[src/rtl/tinst_dispatch_if.sv]
// ---------------------------------------------------------------------------
// tinst_dispatch_if
// Bundles every bus-level signal of the TPU coprocessor dispatcher:
//   request   : req_vld_i / req_rdy_o / req_insn_i / req_rs1..3_i   (CPU -> TPU)
//   response  : resp_vld_o / resp_rdy_i / resp_data_o               (TQUERY result)
//   load issue: ld_vld_o / ld_rdy_i / ld_addr_o / ld_stride_o / ld_dataw_o
//   store issue: st_* (same shape as load)
//   matrix issue: mma_vld_o / mma_rdy_i / mma_type_o / mma_addr0_o / mma_addr1_o /
//                 mma_dataw_o / mma_prec_o / mma_acc_o
// Modport slave is the dispatcher view; master is the CPU + execution-unit view.
// ---------------------------------------------------------------------------
interface tinst_dispatch_if #(
  parameter int INST_W = 32,
  parameter int REG_W  = 64,
  parameter int ADDR_W = 64
);
  logic              req_vld_i;
  logic              req_rdy_o;
  logic [INST_W-1:0] req_insn_i;
  logic [REG_W-1:0]  req_rs1_i;
  logic [REG_W-1:0]  req_rs2_i;
  logic [REG_W-1:0]  req_rs3_i;

  logic              resp_vld_o;
  logic              resp_rdy_i;
  logic [REG_W-1:0]  resp_data_o;

  logic              ld_vld_o;
  logic              ld_rdy_i;
  logic [ADDR_W-1:0] ld_addr_o;
  logic [ADDR_W-1:0] ld_stride_o;
  logic [3:0]        ld_dataw_o;

  logic              st_vld_o;
  logic              st_rdy_i;
  logic [ADDR_W-1:0] st_addr_o;
  logic [ADDR_W-1:0] st_stride_o;
  logic [3:0]        st_dataw_o;

  logic              mma_vld_o;
  logic              mma_rdy_i;
  logic [1:0]        mma_type_o;
  logic [ADDR_W-1:0] mma_addr0_o;
  logic [ADDR_W-1:0] mma_addr1_o;
  logic [3:0]        mma_dataw_o;
  logic [1:0]        mma_prec_o;
  logic              mma_acc_o;

  modport slave (
    input  req_vld_i, req_insn_i, req_rs1_i, req_rs2_i, req_rs3_i, resp_rdy_i,
           ld_rdy_i, st_rdy_i, mma_rdy_i,
    output req_rdy_o, resp_vld_o, resp_data_o,
           ld_vld_o, ld_addr_o, ld_stride_o, ld_dataw_o,
           st_vld_o, st_addr_o, st_stride_o, st_dataw_o,
           mma_vld_o, mma_type_o, mma_addr0_o, mma_addr1_o, mma_dataw_o,
           mma_prec_o, mma_acc_o
  );

  modport master (
    output req_vld_i, req_insn_i, req_rs1_i, req_rs2_i, req_rs3_i, resp_rdy_i,
           ld_rdy_i, st_rdy_i, mma_rdy_i,
    input  req_rdy_o, resp_vld_o, resp_data_o,
           ld_vld_o, ld_addr_o, ld_stride_o, ld_dataw_o,
           st_vld_o, st_addr_o, st_stride_o, st_dataw_o,
           mma_vld_o, mma_type_o, mma_addr0_o, mma_addr1_o, mma_dataw_o,
           mma_prec_o, mma_acc_o
  );
endinterface

[src/rtl/tinst_dispatch.sv]
// ---------------------------------------------------------------------------
// tinst_dispatch
// Decodes CPU->TPU coprocessor requests (func3 = insn[14:12]) into three
// independent in-order queues (tile load, tile store, matrix) and answers
// TQUERY with live queue occupancy plus a sticky illegal-instruction flag.
// Ports: clk, rst_n (async, active-low), bus (tinst_dispatch_if.slave).
// ---------------------------------------------------------------------------

// Circular-buffer queue. Pointers carry an extra MSB wrap bit so full and
// empty are distinguishable without a separate counter.
//   i_push/i_wdata : write at tail (caller guarantees !o_full)
//   o_vld/i_rdy    : head issue handshake, o_rdata is the head entry
//   o_full/o_count : occupancy
module tinst_dispatch_q #(
  parameter int DEPTH = 4,
  parameter int W     = 8,
  localparam int AW   = $clog2(DEPTH)
) (
  input  logic          clk,
  input  logic          rst_n,
  input  logic          i_push,
  input  logic [W-1:0]  i_wdata,
  output logic          o_full,
  output logic          o_vld,
  input  logic          i_rdy,
  output logic [W-1:0]  o_rdata,
  output logic [AW:0]   o_count
);
  logic [W-1:0] r_mem [DEPTH];
  logic [AW:0]  r_wptr;
  logic [AW:0]  r_rptr;
  logic         w_pop;

  assign o_full  = (r_wptr[AW-1:0] == r_rptr[AW-1:0]) && (r_wptr[AW] != r_rptr[AW]);
  assign o_vld   = (r_wptr != r_rptr);
  assign o_count = r_wptr - r_rptr;
  assign o_rdata = r_mem[r_rptr[AW-1:0]];
  assign w_pop   = o_vld & i_rdy;

  // NOTE: storage is reset too, so the payload outputs are 0 rather than X
  // after reset; the head entry drives the issue bus directly.
  always_ff @(posedge clk or negedge rst_n) begin
    if (!rst_n) begin
      r_wptr <= '0;
      r_rptr <= '0;
      for (int i = 0; i < DEPTH; i++) r_mem[i] <= '0;
    end else begin
      // NOTE: non-blocking assignments keep every register update in this
      // block reading the pre-edge values, independent of statement order.
      if (i_push) begin
        r_mem[r_wptr[AW-1:0]] <= i_wdata;
        r_wptr                <= r_wptr + (AW+1)'(1);  // wrap bit toggles past DEPTH-1
      end
      if (w_pop) r_rptr <= r_rptr + (AW+1)'(1);
    end
  end
endmodule

module tinst_dispatch #(
  parameter int INST_W     = 32,
  parameter int REG_W      = 64,
  parameter int ADDR_W     = 64,
  parameter int LDQ_DEPTH  = 4,
  parameter int STQ_DEPTH  = 4,
  parameter int MMAQ_DEPTH = 8
) (
  input  logic              clk,
  input  logic              rst_n,
  tinst_dispatch_if.slave   bus
);
  typedef enum logic [2:0] {
    F3_TLOAD      = 3'b000,
    F3_PRELOADC   = 3'b001,
    F3_TMMA       = 3'b010,
    F3_POSTSTOREC = 3'b011,
    F3_PRELOADA   = 3'b100,
    F3_TSTORE     = 3'b101,
    F3_ILLEGAL    = 3'b110,
    F3_TQUERY     = 3'b111
  } func3_e;

  typedef struct packed {
    logic [ADDR_W-1:0] addr;
    logic [ADDR_W-1:0] stride;
    logic [3:0]        dataw;
  } ldst_t;

  typedef struct packed {
    logic [1:0]        typ;
    logic [ADDR_W-1:0] addr0;
    logic [ADDR_W-1:0] addr1;
    logic [3:0]        dataw;
    logic [1:0]        prec;
    logic              acc;
  } mma_t;

  localparam int LD_CW  = $clog2(LDQ_DEPTH) + 1;
  localparam int ST_CW  = $clog2(STQ_DEPTH) + 1;
  localparam int MMA_CW = $clog2(MMAQ_DEPTH) + 1;

  func3_e            w_func3;
  logic              w_is_ld, w_is_st, w_is_mma, w_is_query;
  logic [1:0]        w_mma_type;
  logic              w_ld_full, w_st_full, w_mma_full;
  logic              w_accept;
  ldst_t             w_ldst_wdata, w_ld_rdata, w_st_rdata;
  mma_t              w_mma_wdata, w_mma_rdata;
  logic [LD_CW-1:0]  w_ld_count;
  logic [ST_CW-1:0]  w_st_count;
  logic [MMA_CW-1:0] w_mma_count;
  logic [REG_W-1:0]  w_resp_next;

  logic              r_resp_vld;
  logic [REG_W-1:0]  r_resp_data;
  logic              r_illegal;

  assign w_func3 = func3_e'(bus.req_insn_i[14:12]);

  // NOTE: every always_comb output gets a default before the case so no
  // path leaves it unassigned (which would infer a latch).
  always_comb begin
    w_is_ld       = 1'b0;
    w_is_st       = 1'b0;
    w_is_mma      = 1'b0;
    w_is_query    = 1'b0;
    w_mma_type    = 2'd0;
    bus.req_rdy_o = 1'b1;  // illegal instructions are always swallowed
    unique case (w_func3)
      F3_TLOAD:      begin w_is_ld  = 1'b1; bus.req_rdy_o = !w_ld_full;  end
      F3_TSTORE:     begin w_is_st  = 1'b1; bus.req_rdy_o = !w_st_full;  end
      F3_TMMA:       begin w_is_mma = 1'b1; w_mma_type = 2'd0; bus.req_rdy_o = !w_mma_full; end
      F3_PRELOADC:   begin w_is_mma = 1'b1; w_mma_type = 2'd1; bus.req_rdy_o = !w_mma_full; end
      F3_POSTSTOREC: begin w_is_mma = 1'b1; w_mma_type = 2'd2; bus.req_rdy_o = !w_mma_full; end
      F3_PRELOADA:   begin w_is_mma = 1'b1; w_mma_type = 2'd3; bus.req_rdy_o = !w_mma_full; end
      F3_TQUERY:     begin w_is_query = 1'b1; bus.req_rdy_o = !r_resp_vld; end
      F3_ILLEGAL:    ;
    endcase
  end

  assign w_accept = bus.req_vld_i & bus.req_rdy_o;

  // Load and store entries share one layout.
  assign w_ldst_wdata = '{addr:   bus.req_rs1_i[ADDR_W-1:0],
                          stride: bus.req_rs2_i[ADDR_W-1:0],
                          dataw:  4'b0001 << bus.req_rs3_i[4:3]};
  assign w_mma_wdata  = '{typ:    w_mma_type,
                          addr0:  bus.req_rs1_i[ADDR_W-1:0],
                          addr1:  bus.req_rs2_i[ADDR_W-1:0],
                          dataw:  4'b0001 << bus.req_rs3_i[4:3],
                          prec:   bus.req_rs3_i[2:1],
                          acc:    bus.req_rs3_i[0]};

  tinst_dispatch_q #(.DEPTH(LDQ_DEPTH), .W($bits(ldst_t))) u_ldq (
    .clk(clk), .rst_n(rst_n), .i_push(w_accept & w_is_ld), .i_wdata(w_ldst_wdata),
    .o_full(w_ld_full), .o_vld(bus.ld_vld_o), .i_rdy(bus.ld_rdy_i),
    .o_rdata(w_ld_rdata), .o_count(w_ld_count));

  tinst_dispatch_q #(.DEPTH(STQ_DEPTH), .W($bits(ldst_t))) u_stq (
    .clk(clk), .rst_n(rst_n), .i_push(w_accept & w_is_st), .i_wdata(w_ldst_wdata),
    .o_full(w_st_full), .o_vld(bus.st_vld_o), .i_rdy(bus.st_rdy_i),
    .o_rdata(w_st_rdata), .o_count(w_st_count));

  tinst_dispatch_q #(.DEPTH(MMAQ_DEPTH), .W($bits(mma_t))) u_mmaq (
    .clk(clk), .rst_n(rst_n), .i_push(w_accept & w_is_mma), .i_wdata(w_mma_wdata),
    .o_full(w_mma_full), .o_vld(bus.mma_vld_o), .i_rdy(bus.mma_rdy_i),
    .o_rdata(w_mma_rdata), .o_count(w_mma_count));

  assign bus.ld_addr_o   = w_ld_rdata.addr;
  assign bus.ld_stride_o = w_ld_rdata.stride;
  assign bus.ld_dataw_o  = w_ld_rdata.dataw;
  assign bus.st_addr_o   = w_st_rdata.addr;
  assign bus.st_stride_o = w_st_rdata.stride;
  assign bus.st_dataw_o  = w_st_rdata.dataw;
  assign bus.mma_type_o  = w_mma_rdata.typ;
  assign bus.mma_addr0_o = w_mma_rdata.addr0;
  assign bus.mma_addr1_o = w_mma_rdata.addr1;
  assign bus.mma_dataw_o = w_mma_rdata.dataw;
  assign bus.mma_prec_o  = w_mma_rdata.prec;
  assign bus.mma_acc_o   = w_mma_rdata.acc;

  // Snapshot uses counts as they stand before this cycle's pushes/pops.
  always_comb begin
    w_resp_next        = '0;
    w_resp_next[7:0]   = 8'(w_ld_count);
    w_resp_next[15:8]  = 8'(w_st_count);
    w_resp_next[23:16] = 8'(w_mma_count);
    w_resp_next[24]    = r_illegal;
  end

  // A query is only accepted while no response is pending, so the
  // response register is never overwritten and back-to-back queries are
  // naturally spaced at least two cycles apart.
  always_ff @(posedge clk or negedge rst_n) begin
    if (!rst_n) begin
      r_resp_vld  <= 1'b0;
      r_resp_data <= '0;
      r_illegal   <= 1'b0;
    end else begin
      if (w_accept & w_is_query) begin
        r_resp_vld  <= 1'b1;
        r_resp_data <= w_resp_next;
      end else if (r_resp_vld & bus.resp_rdy_i) begin
        r_resp_vld  <= 1'b0;
      end
      if (w_accept & w_is_query)
        r_illegal <= 1'b0;
      else if (w_accept & (w_func3 == F3_ILLEGAL))
        r_illegal <= 1'b1;
    end
  end

  assign bus.resp_vld_o  = r_resp_vld;
  assign bus.resp_data_o = r_resp_data;
endmodule

[src/flat_wrapper.sv]
// flat-port wrapper written by rule: the top's interface ports become plain ports
module tinst_dispatch_flat 
#(
  parameter int INST_W     = 32,
  parameter int REG_W      = 64,
  parameter int ADDR_W     = 64,
  parameter int LDQ_DEPTH  = 4,
  parameter int STQ_DEPTH  = 4,
  parameter int MMAQ_DEPTH = 8
)
  (clk, rst_n, bus_req_vld_i, bus_req_insn_i, bus_req_rs1_i, bus_req_rs2_i, bus_req_rs3_i, bus_resp_rdy_i, bus_ld_rdy_i, bus_st_rdy_i, bus_mma_rdy_i, bus_req_rdy_o, bus_resp_vld_o, bus_resp_data_o, bus_ld_vld_o, bus_ld_addr_o, bus_ld_stride_o, bus_ld_dataw_o, bus_st_vld_o, bus_st_addr_o, bus_st_stride_o, bus_st_dataw_o, bus_mma_vld_o, bus_mma_type_o, bus_mma_addr0_o, bus_mma_addr1_o, bus_mma_dataw_o, bus_mma_prec_o, bus_mma_acc_o);
  tinst_dispatch_if #(.INST_W(INST_W), .REG_W(REG_W), .ADDR_W(ADDR_W)) bus_i ();
  input  logic clk;
  input  logic rst_n;
  input wire logic [$bits(bus_i.req_vld_i)-1:0] bus_req_vld_i;
  input wire logic [$bits(bus_i.req_insn_i)-1:0] bus_req_insn_i;
  input wire logic [$bits(bus_i.req_rs1_i)-1:0] bus_req_rs1_i;
  input wire logic [$bits(bus_i.req_rs2_i)-1:0] bus_req_rs2_i;
  input wire logic [$bits(bus_i.req_rs3_i)-1:0] bus_req_rs3_i;
  input wire logic [$bits(bus_i.resp_rdy_i)-1:0] bus_resp_rdy_i;
  input wire logic [$bits(bus_i.ld_rdy_i)-1:0] bus_ld_rdy_i;
  input wire logic [$bits(bus_i.st_rdy_i)-1:0] bus_st_rdy_i;
  input wire logic [$bits(bus_i.mma_rdy_i)-1:0] bus_mma_rdy_i;
  output wire logic [$bits(bus_i.req_rdy_o)-1:0] bus_req_rdy_o;
  output wire logic [$bits(bus_i.resp_vld_o)-1:0] bus_resp_vld_o;
  output wire logic [$bits(bus_i.resp_data_o)-1:0] bus_resp_data_o;
  output wire logic [$bits(bus_i.ld_vld_o)-1:0] bus_ld_vld_o;
  output wire logic [$bits(bus_i.ld_addr_o)-1:0] bus_ld_addr_o;
  output wire logic [$bits(bus_i.ld_stride_o)-1:0] bus_ld_stride_o;
  output wire logic [$bits(bus_i.ld_dataw_o)-1:0] bus_ld_dataw_o;
  output wire logic [$bits(bus_i.st_vld_o)-1:0] bus_st_vld_o;
  output wire logic [$bits(bus_i.st_addr_o)-1:0] bus_st_addr_o;
  output wire logic [$bits(bus_i.st_stride_o)-1:0] bus_st_stride_o;
  output wire logic [$bits(bus_i.st_dataw_o)-1:0] bus_st_dataw_o;
  output wire logic [$bits(bus_i.mma_vld_o)-1:0] bus_mma_vld_o;
  output wire logic [$bits(bus_i.mma_type_o)-1:0] bus_mma_type_o;
  output wire logic [$bits(bus_i.mma_addr0_o)-1:0] bus_mma_addr0_o;
  output wire logic [$bits(bus_i.mma_addr1_o)-1:0] bus_mma_addr1_o;
  output wire logic [$bits(bus_i.mma_dataw_o)-1:0] bus_mma_dataw_o;
  output wire logic [$bits(bus_i.mma_prec_o)-1:0] bus_mma_prec_o;
  output wire logic [$bits(bus_i.mma_acc_o)-1:0] bus_mma_acc_o;
  assign bus_i.req_vld_i = bus_req_vld_i;
  assign bus_i.req_insn_i = bus_req_insn_i;
  assign bus_i.req_rs1_i = bus_req_rs1_i;
  assign bus_i.req_rs2_i = bus_req_rs2_i;
  assign bus_i.req_rs3_i = bus_req_rs3_i;
  assign bus_i.resp_rdy_i = bus_resp_rdy_i;
  assign bus_i.ld_rdy_i = bus_ld_rdy_i;
  assign bus_i.st_rdy_i = bus_st_rdy_i;
  assign bus_i.mma_rdy_i = bus_mma_rdy_i;
  assign bus_req_rdy_o = bus_i.req_rdy_o;
  assign bus_resp_vld_o = bus_i.resp_vld_o;
  assign bus_resp_data_o = bus_i.resp_data_o;
  assign bus_ld_vld_o = bus_i.ld_vld_o;
  assign bus_ld_addr_o = bus_i.ld_addr_o;
  assign bus_ld_stride_o = bus_i.ld_stride_o;
  assign bus_ld_dataw_o = bus_i.ld_dataw_o;
  assign bus_st_vld_o = bus_i.st_vld_o;
  assign bus_st_addr_o = bus_i.st_addr_o;
  assign bus_st_stride_o = bus_i.st_stride_o;
  assign bus_st_dataw_o = bus_i.st_dataw_o;
  assign bus_mma_vld_o = bus_i.mma_vld_o;
  assign bus_mma_type_o = bus_i.mma_type_o;
  assign bus_mma_addr0_o = bus_i.mma_addr0_o;
  assign bus_mma_addr1_o = bus_i.mma_addr1_o;
  assign bus_mma_dataw_o = bus_i.mma_dataw_o;
  assign bus_mma_prec_o = bus_i.mma_prec_o;
  assign bus_mma_acc_o = bus_i.mma_acc_o;
  tinst_dispatch #(.INST_W(INST_W), .REG_W(REG_W), .ADDR_W(ADDR_W), .LDQ_DEPTH(LDQ_DEPTH), .STQ_DEPTH(STQ_DEPTH), .MMAQ_DEPTH(MMAQ_DEPTH)) u_core (.clk(clk), .rst_n(rst_n), .bus(bus_i));
endmodule
[config.mk]
export PLATFORM = asap7
export DESIGN_NAME = tinst_dispatch_flat
export DESIGN_NICKNAME = d
export VERILOG_FILES = /design/src/rtl/tinst_dispatch_if.sv /design/src/rtl/tinst_dispatch.sv /design/src/flat_wrapper.sv
export SDC_FILE = /design/constraint.sdc
export NUM_CORES = 2
export LEC_CHECK = 0
export ABC_AREA = 1
export BUFFER_PORTS_ARGS = -buffer_cell BUFx3_ASAP7_75t_R
export CAP_MARGIN = 20
export CORE_AREA = 0.8 0.8 48.8 72.9
export CORNER = WC
export CTS_CLUSTER_DIAMETER = 30
export CTS_CLUSTER_SIZE = 24
export DETAILED_ROUTE_END_ITERATION = 8
export DIE_AREA = 0 0 49.6 73.7
export PLACE_DENSITY = 0.87
export SLEW_MARGIN = 0
export SYNTH_ARGS = -nofsm -noshare
export SYNTH_HDL_FRONTEND = slang
export SYNTH_SLANG_ARGS = --single-unit
[constraint.sdc]
# times in ps, capacitances in fF
create_clock -name clk -period 1695 [get_ports clk]
set_clock_uncertainty 5 [all_clocks]
set_input_delay 339 -clock clk [delete_from_list [all_inputs] [get_ports clk]]
set_output_delay 339 -clock clk [all_outputs]
set_load 1 [all_outputs]
[asap7_excerpts/config.mk]
# Some lines of asap7/config.mk
# The design's config.mk overrides what is set with ?=.
export DONT_USE_CELLS          = *x1p*_ASAP7* *xp*_ASAP7*
export DONT_USE_CELLS          += SDF* ICG*
export PLACE_DENSITY ?= 0.60
export MIN_ROUTING_LAYER       ?= M2
export MIN_CLK_ROUTING_LAYER   ?= M4
export MAX_ROUTING_LAYER       ?= M7
[asap7_excerpts/tech.lef]
# Some lines of asap7/lef/asap7_tech_1x_201209.lef
LAYER M1
  TYPE ROUTING ;
  DIRECTION VERTICAL ;
  PITCH 0.036 ;
  WIDTH 0.018 ;
END M1
LAYER M2
  TYPE ROUTING ;
  DIRECTION HORIZONTAL ;
  WIDTH 0.018 ;
  PITCH 0.045 0.036 ;
END M2
LAYER M3
  TYPE ROUTING ;
  DIRECTION VERTICAL ;
  PITCH 0.036 ;
  WIDTH 0.018 ;
END M3
LAYER M4
  TYPE ROUTING ;
  DIRECTION HORIZONTAL ;
  PITCH 0.048 ;
  WIDTH 0.024 ;
END M4
LAYER M5
  TYPE ROUTING ;
  DIRECTION VERTICAL ;
  PITCH 0.048 ;
  WIDTH 0.024 ;
END M5
LAYER M6
  TYPE ROUTING ;
  DIRECTION HORIZONTAL ;
  PITCH 0.064 ;
  WIDTH 0.032 ;
END M6
LAYER M7
  TYPE ROUTING ;
  DIRECTION VERTICAL ;
  PITCH 0.064 ;
  WIDTH 0.032 ;
  TYPE ROUTING ;
  DIRECTION VERTICAL ;
END M7
# Some lines of asap7/lef/asap7sc7p5t_28_R_1x_220121a.lef
SITE asap7sc7p5t
  CLASS CORE ;
  SIZE 0.054 BY 0.270 ;
END asap7sc7p5t
[asap7_excerpts/setRC.tcl]
# Some lines of asap7/setRC.tcl
# kohm/um and fF/um, for estimates until the routed wires are extracted.
set_layer_rc -layer M2 -resistance 4.62311E-02 -capacitance 1.84542E-01
set_layer_rc -layer M3 -resistance 3.63251E-02 -capacitance 1.53955E-01
set_layer_rc -layer M4 -resistance 2.03083E-02 -capacitance 1.89434E-01
set_layer_rc -layer M5 -resistance 1.93005E-02 -capacitance 1.71593E-01
set_layer_rc -layer M6 -resistance 1.18619E-02 -capacitance 1.76146E-01
set_layer_rc -layer M7 -resistance 1.25311E-02 -capacitance 1.47030E-01
set_wire_rc -signal -resistance 3.23151E-02 -capacitance 1.73323E-01
set_wire_rc -clock -resistance 5.13971E-02 -capacitance 1.44549E-01
[asap7_excerpts/cells.lib]
/* An excerpt, not the whole library; the values are those that the flow read. Cells: for some kinds
   of gate, the type with the most instances after synthesis. Some cells of the worst setup path
   after layout are included. Delay tables are given for some arcs of that path, cut to the rows and
   columns near its slews and loads. Where several tables fit an arc's edges, the slowest sets its
   delay; tables that set no delay on this path are left out. All files have the units and
   conditions of the first. Other cells, attributes and tables are omitted. */
/* asap7/lib/NLDM/asap7sc7p5t_AO_RVT_SS_nldm_211120.lib.gz */
library (asap7sc7p5t_AO_RVT_SS_nldm_211120) {
  delay_model : table_lookup;
  capacitive_load_unit (1,ff);
  leakage_power_unit : "1pW";
  time_unit : "1ps";
  voltage_unit : "1V";
  input_threshold_pct_fall : 50;
  input_threshold_pct_rise : 50;
  nom_temperature : 100;
  nom_voltage : 0.63;
  output_threshold_pct_fall : 50;
  output_threshold_pct_rise : 50;
  slew_lower_threshold_pct_fall : 10;
  slew_lower_threshold_pct_rise : 10;
  slew_upper_threshold_pct_fall : 90;
  slew_upper_threshold_pct_rise : 90;
  operating_conditions (PVT_0P63V_100C) {
    process : 1;
    temperature : 100;
    voltage : 0.63;
  }
  lu_table_template (delay_template_7x7_x1) {
    variable_1 : input_net_transition;
    variable_2 : total_output_net_capacitance;
  }
  cell (AO21x1_ASAP7_75t_R) {
    area : 0.08748;
    pin (Y) {
      direction : output;
      function : "(A1 * A2) + (B)";
      timing () {
        related_pin : "B";
        timing_sense : positive_unate;
        timing_type : combinational;
        when : "(!A1 * A2)";
        cell_fall (delay_template_7x7_x1) {
          index_1 ("40, 80");
          index_2 ("1.44, 2.88");
          values ( \
            "44.2429, 52.202", \
            "51.3717, 59.6695" \
          );
        }
      }
    }
    pin (A1) {
      direction : input;
      capacitance : 0.514506;
    }
    pin (A2) {
      direction : input;
      capacitance : 0.528252;
    }
    pin (B) {
      direction : input;
      capacitance : 0.529141;
    }
  }
}
/* asap7/lib/NLDM/asap7sc7p5t_INVBUF_RVT_SS_nldm_220122.lib.gz */
library (asap7sc7p5t_INVBUF_RVT_SS_nldm_211120) {
  lu_table_template (delay_template_7x7_x1) {
    variable_1 : input_net_transition;
    variable_2 : total_output_net_capacitance;
  }
  cell (BUFx2_ASAP7_75t_R) {
    area : 0.0729;
    leakage_power () {
      value : 1885.9;
    }
    pin (Y) {
      direction : output;
      function : "A";
    }
    pin (A) {
      direction : input;
      capacitance : 0.5065;
    }
  }
  cell (BUFx3_ASAP7_75t_R) {
    area : 0.08748;
    pin (Y) {
      direction : output;
      function : "A";
      timing () {
        related_pin : "A";
        timing_sense : positive_unate;
        timing_type : combinational;
        cell_fall (delay_template_7x7_x1) {
          index_1 ("10, 20, 40");
          index_2 ("1.44, 2.88");
          values ( \
            "26.432, 29.8185", \
            "30.0864, 33.4763", \
            "37.0392, 40.4033" \
          );
        }
      }
    }
    pin (A) {
      direction : input;
      capacitance : 0.587707;
    }
  }
  cell (INVx1_ASAP7_75t_R) {
    area : 0.04374;
    leakage_power () {
      value : 707.158;
    }
    pin (Y) {
      direction : output;
      function : "!A";
    }
    pin (A) {
      direction : input;
      capacitance : 0.578766;
    }
  }
}
/* asap7/lib/NLDM/asap7sc7p5t_OA_RVT_SS_nldm_211120.lib.gz */
library (asap7sc7p5t_OA_RVT_SS_nldm_211120) {
  lu_table_template (delay_template_7x7_x1) {
    variable_1 : input_net_transition;
    variable_2 : total_output_net_capacitance;
  }
  cell (OA211x2_ASAP7_75t_R) {
    area : 0.11664;
    pin (Y) {
      direction : output;
      function : "(A1 * B * C) + (A2 * B * C)";
      timing () {
        related_pin : "C";
        timing_sense : positive_unate;
        timing_type : combinational;
        when : "(A1 * !A2 * B)";
        cell_rise (delay_template_7x7_x1) {
          index_1 ("20, 40, 80");
          index_2 ("1.44, 2.88");
          values ( \
            "42.9382, 49.4566", \
            "46.8606, 53.3155", \
            "53.5698, 60.1713" \
          );
        }
      }
    }
    pin (A1) {
      direction : input;
      capacitance : 0.452518;
    }
    pin (A2) {
      direction : input;
      capacitance : 0.481403;
    }
    pin (B) {
      direction : input;
      capacitance : 0.364942;
    }
    pin (C) {
      direction : input;
      capacitance : 0.375156;
    }
  }
  cell (OAI21x1_ASAP7_75t_R) {
    area : 0.11664;
    leakage_power () {
      value : 1909.21;
    }
    pin (Y) {
      direction : output;
      function : "(!A1 * !A2) + (!B)";
    }
    pin (A1) {
      direction : input;
      capacitance : 1.02824;
    }
    pin (A2) {
      direction : input;
      capacitance : 0.874367;
    }
    pin (B) {
      direction : input;
      capacitance : 1.16756;
    }
  }
}
/* asap7/lib/NLDM/asap7sc7p5t_SEQ_RVT_SS_nldm_220123.lib */
library (asap7sc7p5t_SEQ_RVT_SS_nldm_220123) {
  lu_table_template (delay_template_7x7) {
    variable_1 : input_net_transition;
    variable_2 : total_output_net_capacitance;
  }
  cell (DFFASRHQNx1_ASAP7_75t_R) {
    area : 0.37908;
    leakage_power () {
      value : 4004.39;
    }
    pin (QN) {
      direction : output;
      function : "IQN";
      timing () {
        related_pin : "CLK";
        timing_sense : non_unate;
        timing_type : rising_edge;
        cell_rise (delay_template_7x7) {
          index_1 ("10, 20, 40, 80");
          index_2 ("5.76, 11.52, 23.04");
          values ( \
            "121.191, 159.987, 234.236", \
            "124.919, 163.711, 237.961", \
            "131.846, 170.7, 245.036", \
            "142.748, 181.592, 255.913" \
          );
        }
      }
    }
    pin (CLK) {
      direction : input;
      capacitance : 0.433982;
    }
    pin (D) {
      direction : input;
      capacitance : 0.527811;
    }
    pin (RESETN) {
      direction : input;
      capacitance : 0.704025;
    }
    pin (SETN) {
      direction : input;
      capacitance : 1.02641;
    }
    ff (IQN,IQNN) {
      clear : "!SETN";
      clocked_on : "CLK";
      next_state : "!D";
      preset : "!RESETN";
    }
  }
}
/* asap7/lib/NLDM/asap7sc7p5t_SIMPLE_RVT_SS_nldm_211120.lib.gz */
library (asap7sc7p5t_SIMPLE_RVT_SS_nldm_211120) {
  lu_table_template (delay_template_7x7_x1) {
    variable_1 : input_net_transition;
    variable_2 : total_output_net_capacitance;
  }
  cell (NAND2x1_ASAP7_75t_R) {
    area : 0.08748;
    leakage_power () {
      value : 1019.9;
    }
    pin (Y) {
      direction : output;
      function : "(!A) + (!B)";
      timing () {
        related_pin : "B";
        timing_sense : negative_unate;
        timing_type : combinational;
        cell_rise (delay_template_7x7_x1) {
          index_1 ("160, 320");
          index_2 ("0.72, 1.44, 2.88");
          values ( \
            "41.2719, 53.0757, 71.5333", \
            "56.4957, 71.9807, 96.7436" \
          );
        }
      }
    }
    pin (A) {
      direction : input;
      capacitance : 0.924899;
    }
    pin (B) {
      direction : input;
      capacitance : 0.924444;
    }
  }
  cell (NOR2x1_ASAP7_75t_R) {
    area : 0.08748;
    pin (Y) {
      direction : output;
      function : "(!A * !B)";
      timing () {
        related_pin : "A";
        timing_sense : negative_unate;
        timing_type : combinational;
        cell_fall (delay_template_7x7_x1) {
          index_1 ("80, 160, 320");
          index_2 ("1.44, 2.88, 5.76, 11.52");
          values ( \
            "38.8807, 49.1963, 65.5221, 93.3472", \
            "54.0087, 68.5181, 90.6727, 124.382", \
            "75.7201, 95.4401, 126.185, 173.026" \
          );
        }
      }
      timing () {
        related_pin : "B";
        timing_sense : negative_unate;
        timing_type : combinational;
        cell_fall (delay_template_7x7_x1) {
          index_1 ("20, 40, 80");
          index_2 ("0.72, 1.44");
          values ( \
            "15.4593, 19.281", \
            "20.5977, 25.8017", \
            "27.8939, 35.2207" \
          );
        }
      }
    }
    pin (A) {
      direction : input;
      capacitance : 0.940205;
    }
    pin (B) {
      direction : input;
      capacitance : 0.955654;
    }
  }
}
Cells and area after synthesis, for the excerpt's cell types
Cells by type: INVx1 (number 2209, total area 96.622 um2); DFFASRHQNx1 (number 2185, total area 828.290 um2); NAND2x1 (number 2181, total area 190.794 um2); OAI21x1 (number 2166, total area 252.642 um2); BUFx2 (number 1271, total area 92.656 um2); BUFx3 (number 292, total area 25.544 um2); NOR2x1 (number 40, total area 3.499 um2); AO21x1 (number 30, total area 2.624 um2); OA211x2 (number 7, total area 0.816 um2); other types (20) (number 3995, total area 564.800 um2); all cells (number 14376, total area 2058.288 um2).

Worst setup path after layout, arc by arc
Extracted parasitics: loads include the wires, and delays are computed at the effective capacitance, not at the whole load.

Path kind: register to output. Launch clock arrival: 155.6 ps.

Arcs: DFFASRHQNx1 (arc CLK->QN, edge in and out rise->rise, input wire delay 0.0 ps, slew at the input 23.1 ps, fanout 11, load 11.51 fF, cell delay 164.1 ps, arrival at the output 319.6 ps); BUFx5 (arc A->Y, edge in and out rise->rise, input wire delay 0.5 ps, slew at the input 185.2 ps, fanout 62, load 61.22 fF, cell delay 136.9 ps, arrival at the output 457.0 ps); NOR2x1 (arc A->Y, edge in and out rise->fall, input wire delay 15.6 ps, slew at the input 210.4 ps, fanout 5, load 4.50 fF, cell delay 90.7 ps, arrival at the output 563.3 ps); BUFx5 (arc A->Y, edge in and out fall->fall, input wire delay 0.7 ps, slew at the input 99.3 ps, fanout 73, load 65.56 fF, cell delay 108.5 ps, arrival at the output 672.4 ps); NAND2x1 (arc B->Y, edge in and out fall->rise, input wire delay 33.7 ps, slew at the input 191.6 ps, fanout 1, load 0.52 fF, cell delay 40.8 ps, arrival at the output 746.9 ps); OA211x2 (arc C->Y, edge in and out rise->rise, input wire delay 0.0 ps, slew at the input 48.0 ps, fanout 1, load 1.12 fF, cell delay 46.7 ps, arrival at the output 793.7 ps); NOR2x1 (arc B->Y, edge in and out rise->fall, input wire delay 0.1 ps, slew at the input 24.3 ps, fanout 1, load 0.70 fF, cell delay 16.4 ps, arrival at the output 810.3 ps); AO21x1 (arc B->Y, edge in and out fall->fall, input wire delay 0.1 ps, slew at the input 55.2 ps, fanout 1, load 2.34 fF, cell delay 51.7 ps, arrival at the output 862.1 ps); BUFx3 (arc A->Y, edge in and out fall->fall, input wire delay 0.7 ps, slew at the input 35.7 ps, fanout 1, load 1.12 fF, cell delay 34.8 ps, arrival at the output 897.6 ps).

Arrival time: 897.7 ps. Required time: 1351.0 ps. Setup slack: 453.3 ps.

==> impl_metrics.tcl <==
set metrics [dict create \
    root_buffer "BUFx16f" \
    vias 142000 \
    hp-class "register to register" \
    drc 0 \
    post_cts_resized 0 \
    synth_largest_area_cell "DFFASRHQNx1" \
    synthesis.area_per_instance_um2 0.143 \
    power_uw 6470 \
    drt_wl_total_um 50600 \
    yosysSeqAreaShare_pct 40.2 \
    synth-seq-cells 2185 \
    hp-start "u_core.bus.resp_data_o[2]$_DFFE_PN0P_" \
    rsz0062_at_grt "no" \
    place_hpwl_um 31900 \
    syn-cell-area_um2 2060 \
    synth_simple_gate_area_share_pct 26.3 \
    gp_congestion 0.581 \
    area_growth_pct 6.35 \
    synth_xor_area_share_pct 0.245 \
    drtIter0Drc 3833 \
    netlist_top_cells_area "DFFASRHQNx1 40%, NAND3x1 17%, OAI21x1 12%, NAND2x1 9.3%, OA21x2 5.3%" \
    drtAntennaViolNets 0 \
    hold_violations 0 \
    slew_headroom_pct 2.72 \
    nNetsFinal 16300 \
    tightest_slew_ps 311 \
    rr_worst_depth 11 \
    start_kind "register" \
    maxCapViolCount 0 \
    initial_core_util_pct 59.5 \
    max_freq_ghz 0.805 \
    crit_fanout 73 \
    arrival_ps 898 \
    min_to "u_core.bus.resp_data_o[2]$_DFFE_PN0P_" \
    rows 267 \
    clockBufferDepth 3 \
    synth_comb_area_leader "simple AND/OR/NAND/NOR gates" \
    path_class "register to output pin" \
    slew_viol_final 0 \
    min_path_cells 1 \
    end_kind "output pin" \
    synthCells 14400 \
    ys_warn_count 1 \
    period_share_pct 73.3 \
    cts_buffers 101 \
    synth.top_cell.area_share_pct 40.2 \
    die_w_um 49.6 \
    drive_gt1_share_pct 14.3 \
    viasPerCell 8.49 \
    wire_per_inst_um 3.03 \
    grt_max_degree 94 \
    synth-compound-area-share_pct 22.5 \
    die_area_um2 3660 \
    grt_overflow 0 \
    critical_path_required_ps 1351 \
    clk_latency_ps 160 \
    min_period_ps 1242 \
    grt.total_usage_pct 16.2 \
    r2r-start "u_core.u_mmaq.r_rptr[1]$_DFFE_PN0P_" \
    setup_viol 0 \
    io_buffer_count 559 \
    p_per_area_nw_per_um2 2950 \
    cts_tree "built" \
    timing.setup.tns_ps 0 \
    ctsHoldBuffers 0 \
    core_um2 3460 \
    r2r-end "u_core.u_ldq.r_mem[241]$_DFFE_PN0P_" \
    ios 701 \
    leakage_uw 17.2 \
    ir_drop_mv 2.30 \
    r2r_setup_slack_ps 587 \
    cts_setup_buffers 0 \
    grt_pass1_wl_um 75000 \
    antenna_cells 0 \
    synth.distinct_cells 29 \
    clk_pin_slew_ps 30 \
    status "completed" \
    htreeDepth 3 \
    clkSinkCount 2185 \
    dr.pass1.iters 8 \
    grt_pass1_vias 128000 \
    synth_fa_ha_area_share_pct 0.0397 \
    die_y_um 73.7 \
]
-- synth_stat cells --
| library cell | instances |
|---|---|
| TIELOx1 | 1 |
| AO21x1 | 30 |
| XNOR2x1 | 5 |
| NOR3x1 | 1 |
| INVx1 | 2209 |
| AND2x2 | 15 |
| NAND2x2 | 2 |
| AOI21x1 | 11 |
| OR3x1 | 1 |
| BUFx6f | 4 |
| OA211x2 | 7 |
| NOR2x1 | 40 |
| NAND3x1 | 2154 |
| AO221x1 | 531 |
| AND3x1 | 7 |
| OR2x2 | 1 |
| BUFx2 | 1271 |
| XOR2x2 | 18 |
| OAI21x1 | 2166 |
| BUFx4 | 22 |
| BUFx4f | 16 |
| XNOR2x2 | 8 |
| NAND2x1 | 2181 |
| TIEHIx1 | 1 |
| FAx1 | 4 |
| OA21x2 | 1063 |
| DFFASRHQNx1 | 2185 |
| BUFx3 | 292 |
| OA22x2 | 130 |
-- cell type report --
class	count	area (µm²)
well taps	668	19.5
flip-flops and latches	2185	828
clock buffers	104	45.0
multi-input cells	8375	1010
clock inverters	6	2.39
tie cells	2238	97.9
repair buffers	922	87.9
inverters	2209	97.5
fillers	16200	1270
-- worst max-delay path, cell delays in order (launching register included) --
cell,delay (ps)
DFFASRHQNx1,164
BUFx5,137
NOR2x1,91
BUFx5,108
NAND2x1,41
OA211x2,47
NOR2x1,16
AO21x1,52
BUFx3,35
-- where the power goes --
part / total, µW / internal [µW] / switching, µW
Sequential: 1910 / 1760 / 148
Combinational: 3670 / 1360 / 2300
Clock: 888 / 484 / 403
-- worst max path at each step --
stage / start / to / cells after the start
4_1_cts: u_core.u_mmaq.r_rptr[1]$_DFFE_PN0P_ / bus_mma_addr0_o[19] / 8
5_1_grt: u_core.u_mmaq.r_rptr[1]$_DFFE_PN0P_ / bus_mma_addr0_o[20] / 8
3_5_place_dp: bus_req_insn_i[12] / u_core.u_ldq.r_mem[105]$_DFFE_PN0P_ / 12
6_report: u_core.u_mmaq.r_rptr[1]$_DFFE_PN0P_ / bus_mma_addr0_o[19] / 8
2_1_floorplan: bus_req_insn_i[12] / bus_req_rdy_o / 6
3_3_place_gp: bus_req_insn_i[12] / u_core.u_ldq.r_mem[102]$_DFFE_PN0P_ / 12
-- stage by stage --
stage          std cells  hold slack, ps  setup WS [ps]  utilization [%]  instance area (µm²)
2_1_floorplan      16600            74.4            836                -                 2160
3_3_place_gp       16600            77.2            564             62.0                 2140
3_5_place_dp       16600            78.2            556             62.0                 2140
4_1_cts            16700            78.2            439             63.3                 2190
5_1_grt            16700            80.4            415             63.3                 2190
6_report           16700            77.2            453             63.3                 2190
-- state kept, by name, summed over array words and instances (netlist names) --
| register | flops |
|---|---|
| u_core.r_illegal | 1 |
| u_core.u_mmaq.r_wptr | 4 |
| u_core.u_stq.r_mem | 528 |
| u_core.u_mmaq.r_mem | 1096 |
| u_core.u_ldq.r_rptr | 3 |
| u_core.u_stq.r_rptr | 3 |
| u_core.bus.resp_data_o | 11 |
| u_core.u_ldq.r_wptr | 3 |
| u_core.u_ldq.r_mem | 528 |
| u_core.u_mmaq.r_rptr | 4 |
| u_core.bus.resp_vld_o | 1 |
| u_core.u_stq.r_wptr | 3 |
-- cell usage in the layout, fill, tap and decap left out, types with 78 or more instances in the layout --
master and n:
BUFx5 159, OA21x2 1063, DFFASRHQNx1 2185, BUFx2 78, BUFx24 102, INVx1 2189
NAND2x1 2180, OA22x2 130, OAI21x1 2166, AO221x1 531, NAND3x1 2154, BUFx3 624
TIEHIx1 2185
-- layer usage --
layer | track usage, % | vias to the layer above | wire, µm
M1 | - | 47700 | -
M5 | 2.10 | 18 | 1060
M2 | 36.7 | 79500 | 13800
M3 | 35.1 | 13700 | 26200
M7 | 0 | - | 0
M6 | 0 | 0 | 25
M4 | 5.09 | 945 | 9570
-- logic make-up (layout without fill, tap and decap cells) --
family	after synthesis	in the layout
AOI/OAI and AO/OA	3938	3938
xor gates and xnor gates	31	31
adders and majority gates	4	4
buffers and inverters	3814	3241
DFF	2185	2185
other	2	2238
and+or+nand+nor	4402	4402
No activity file was read; power rests on OpenSTA's default activity.
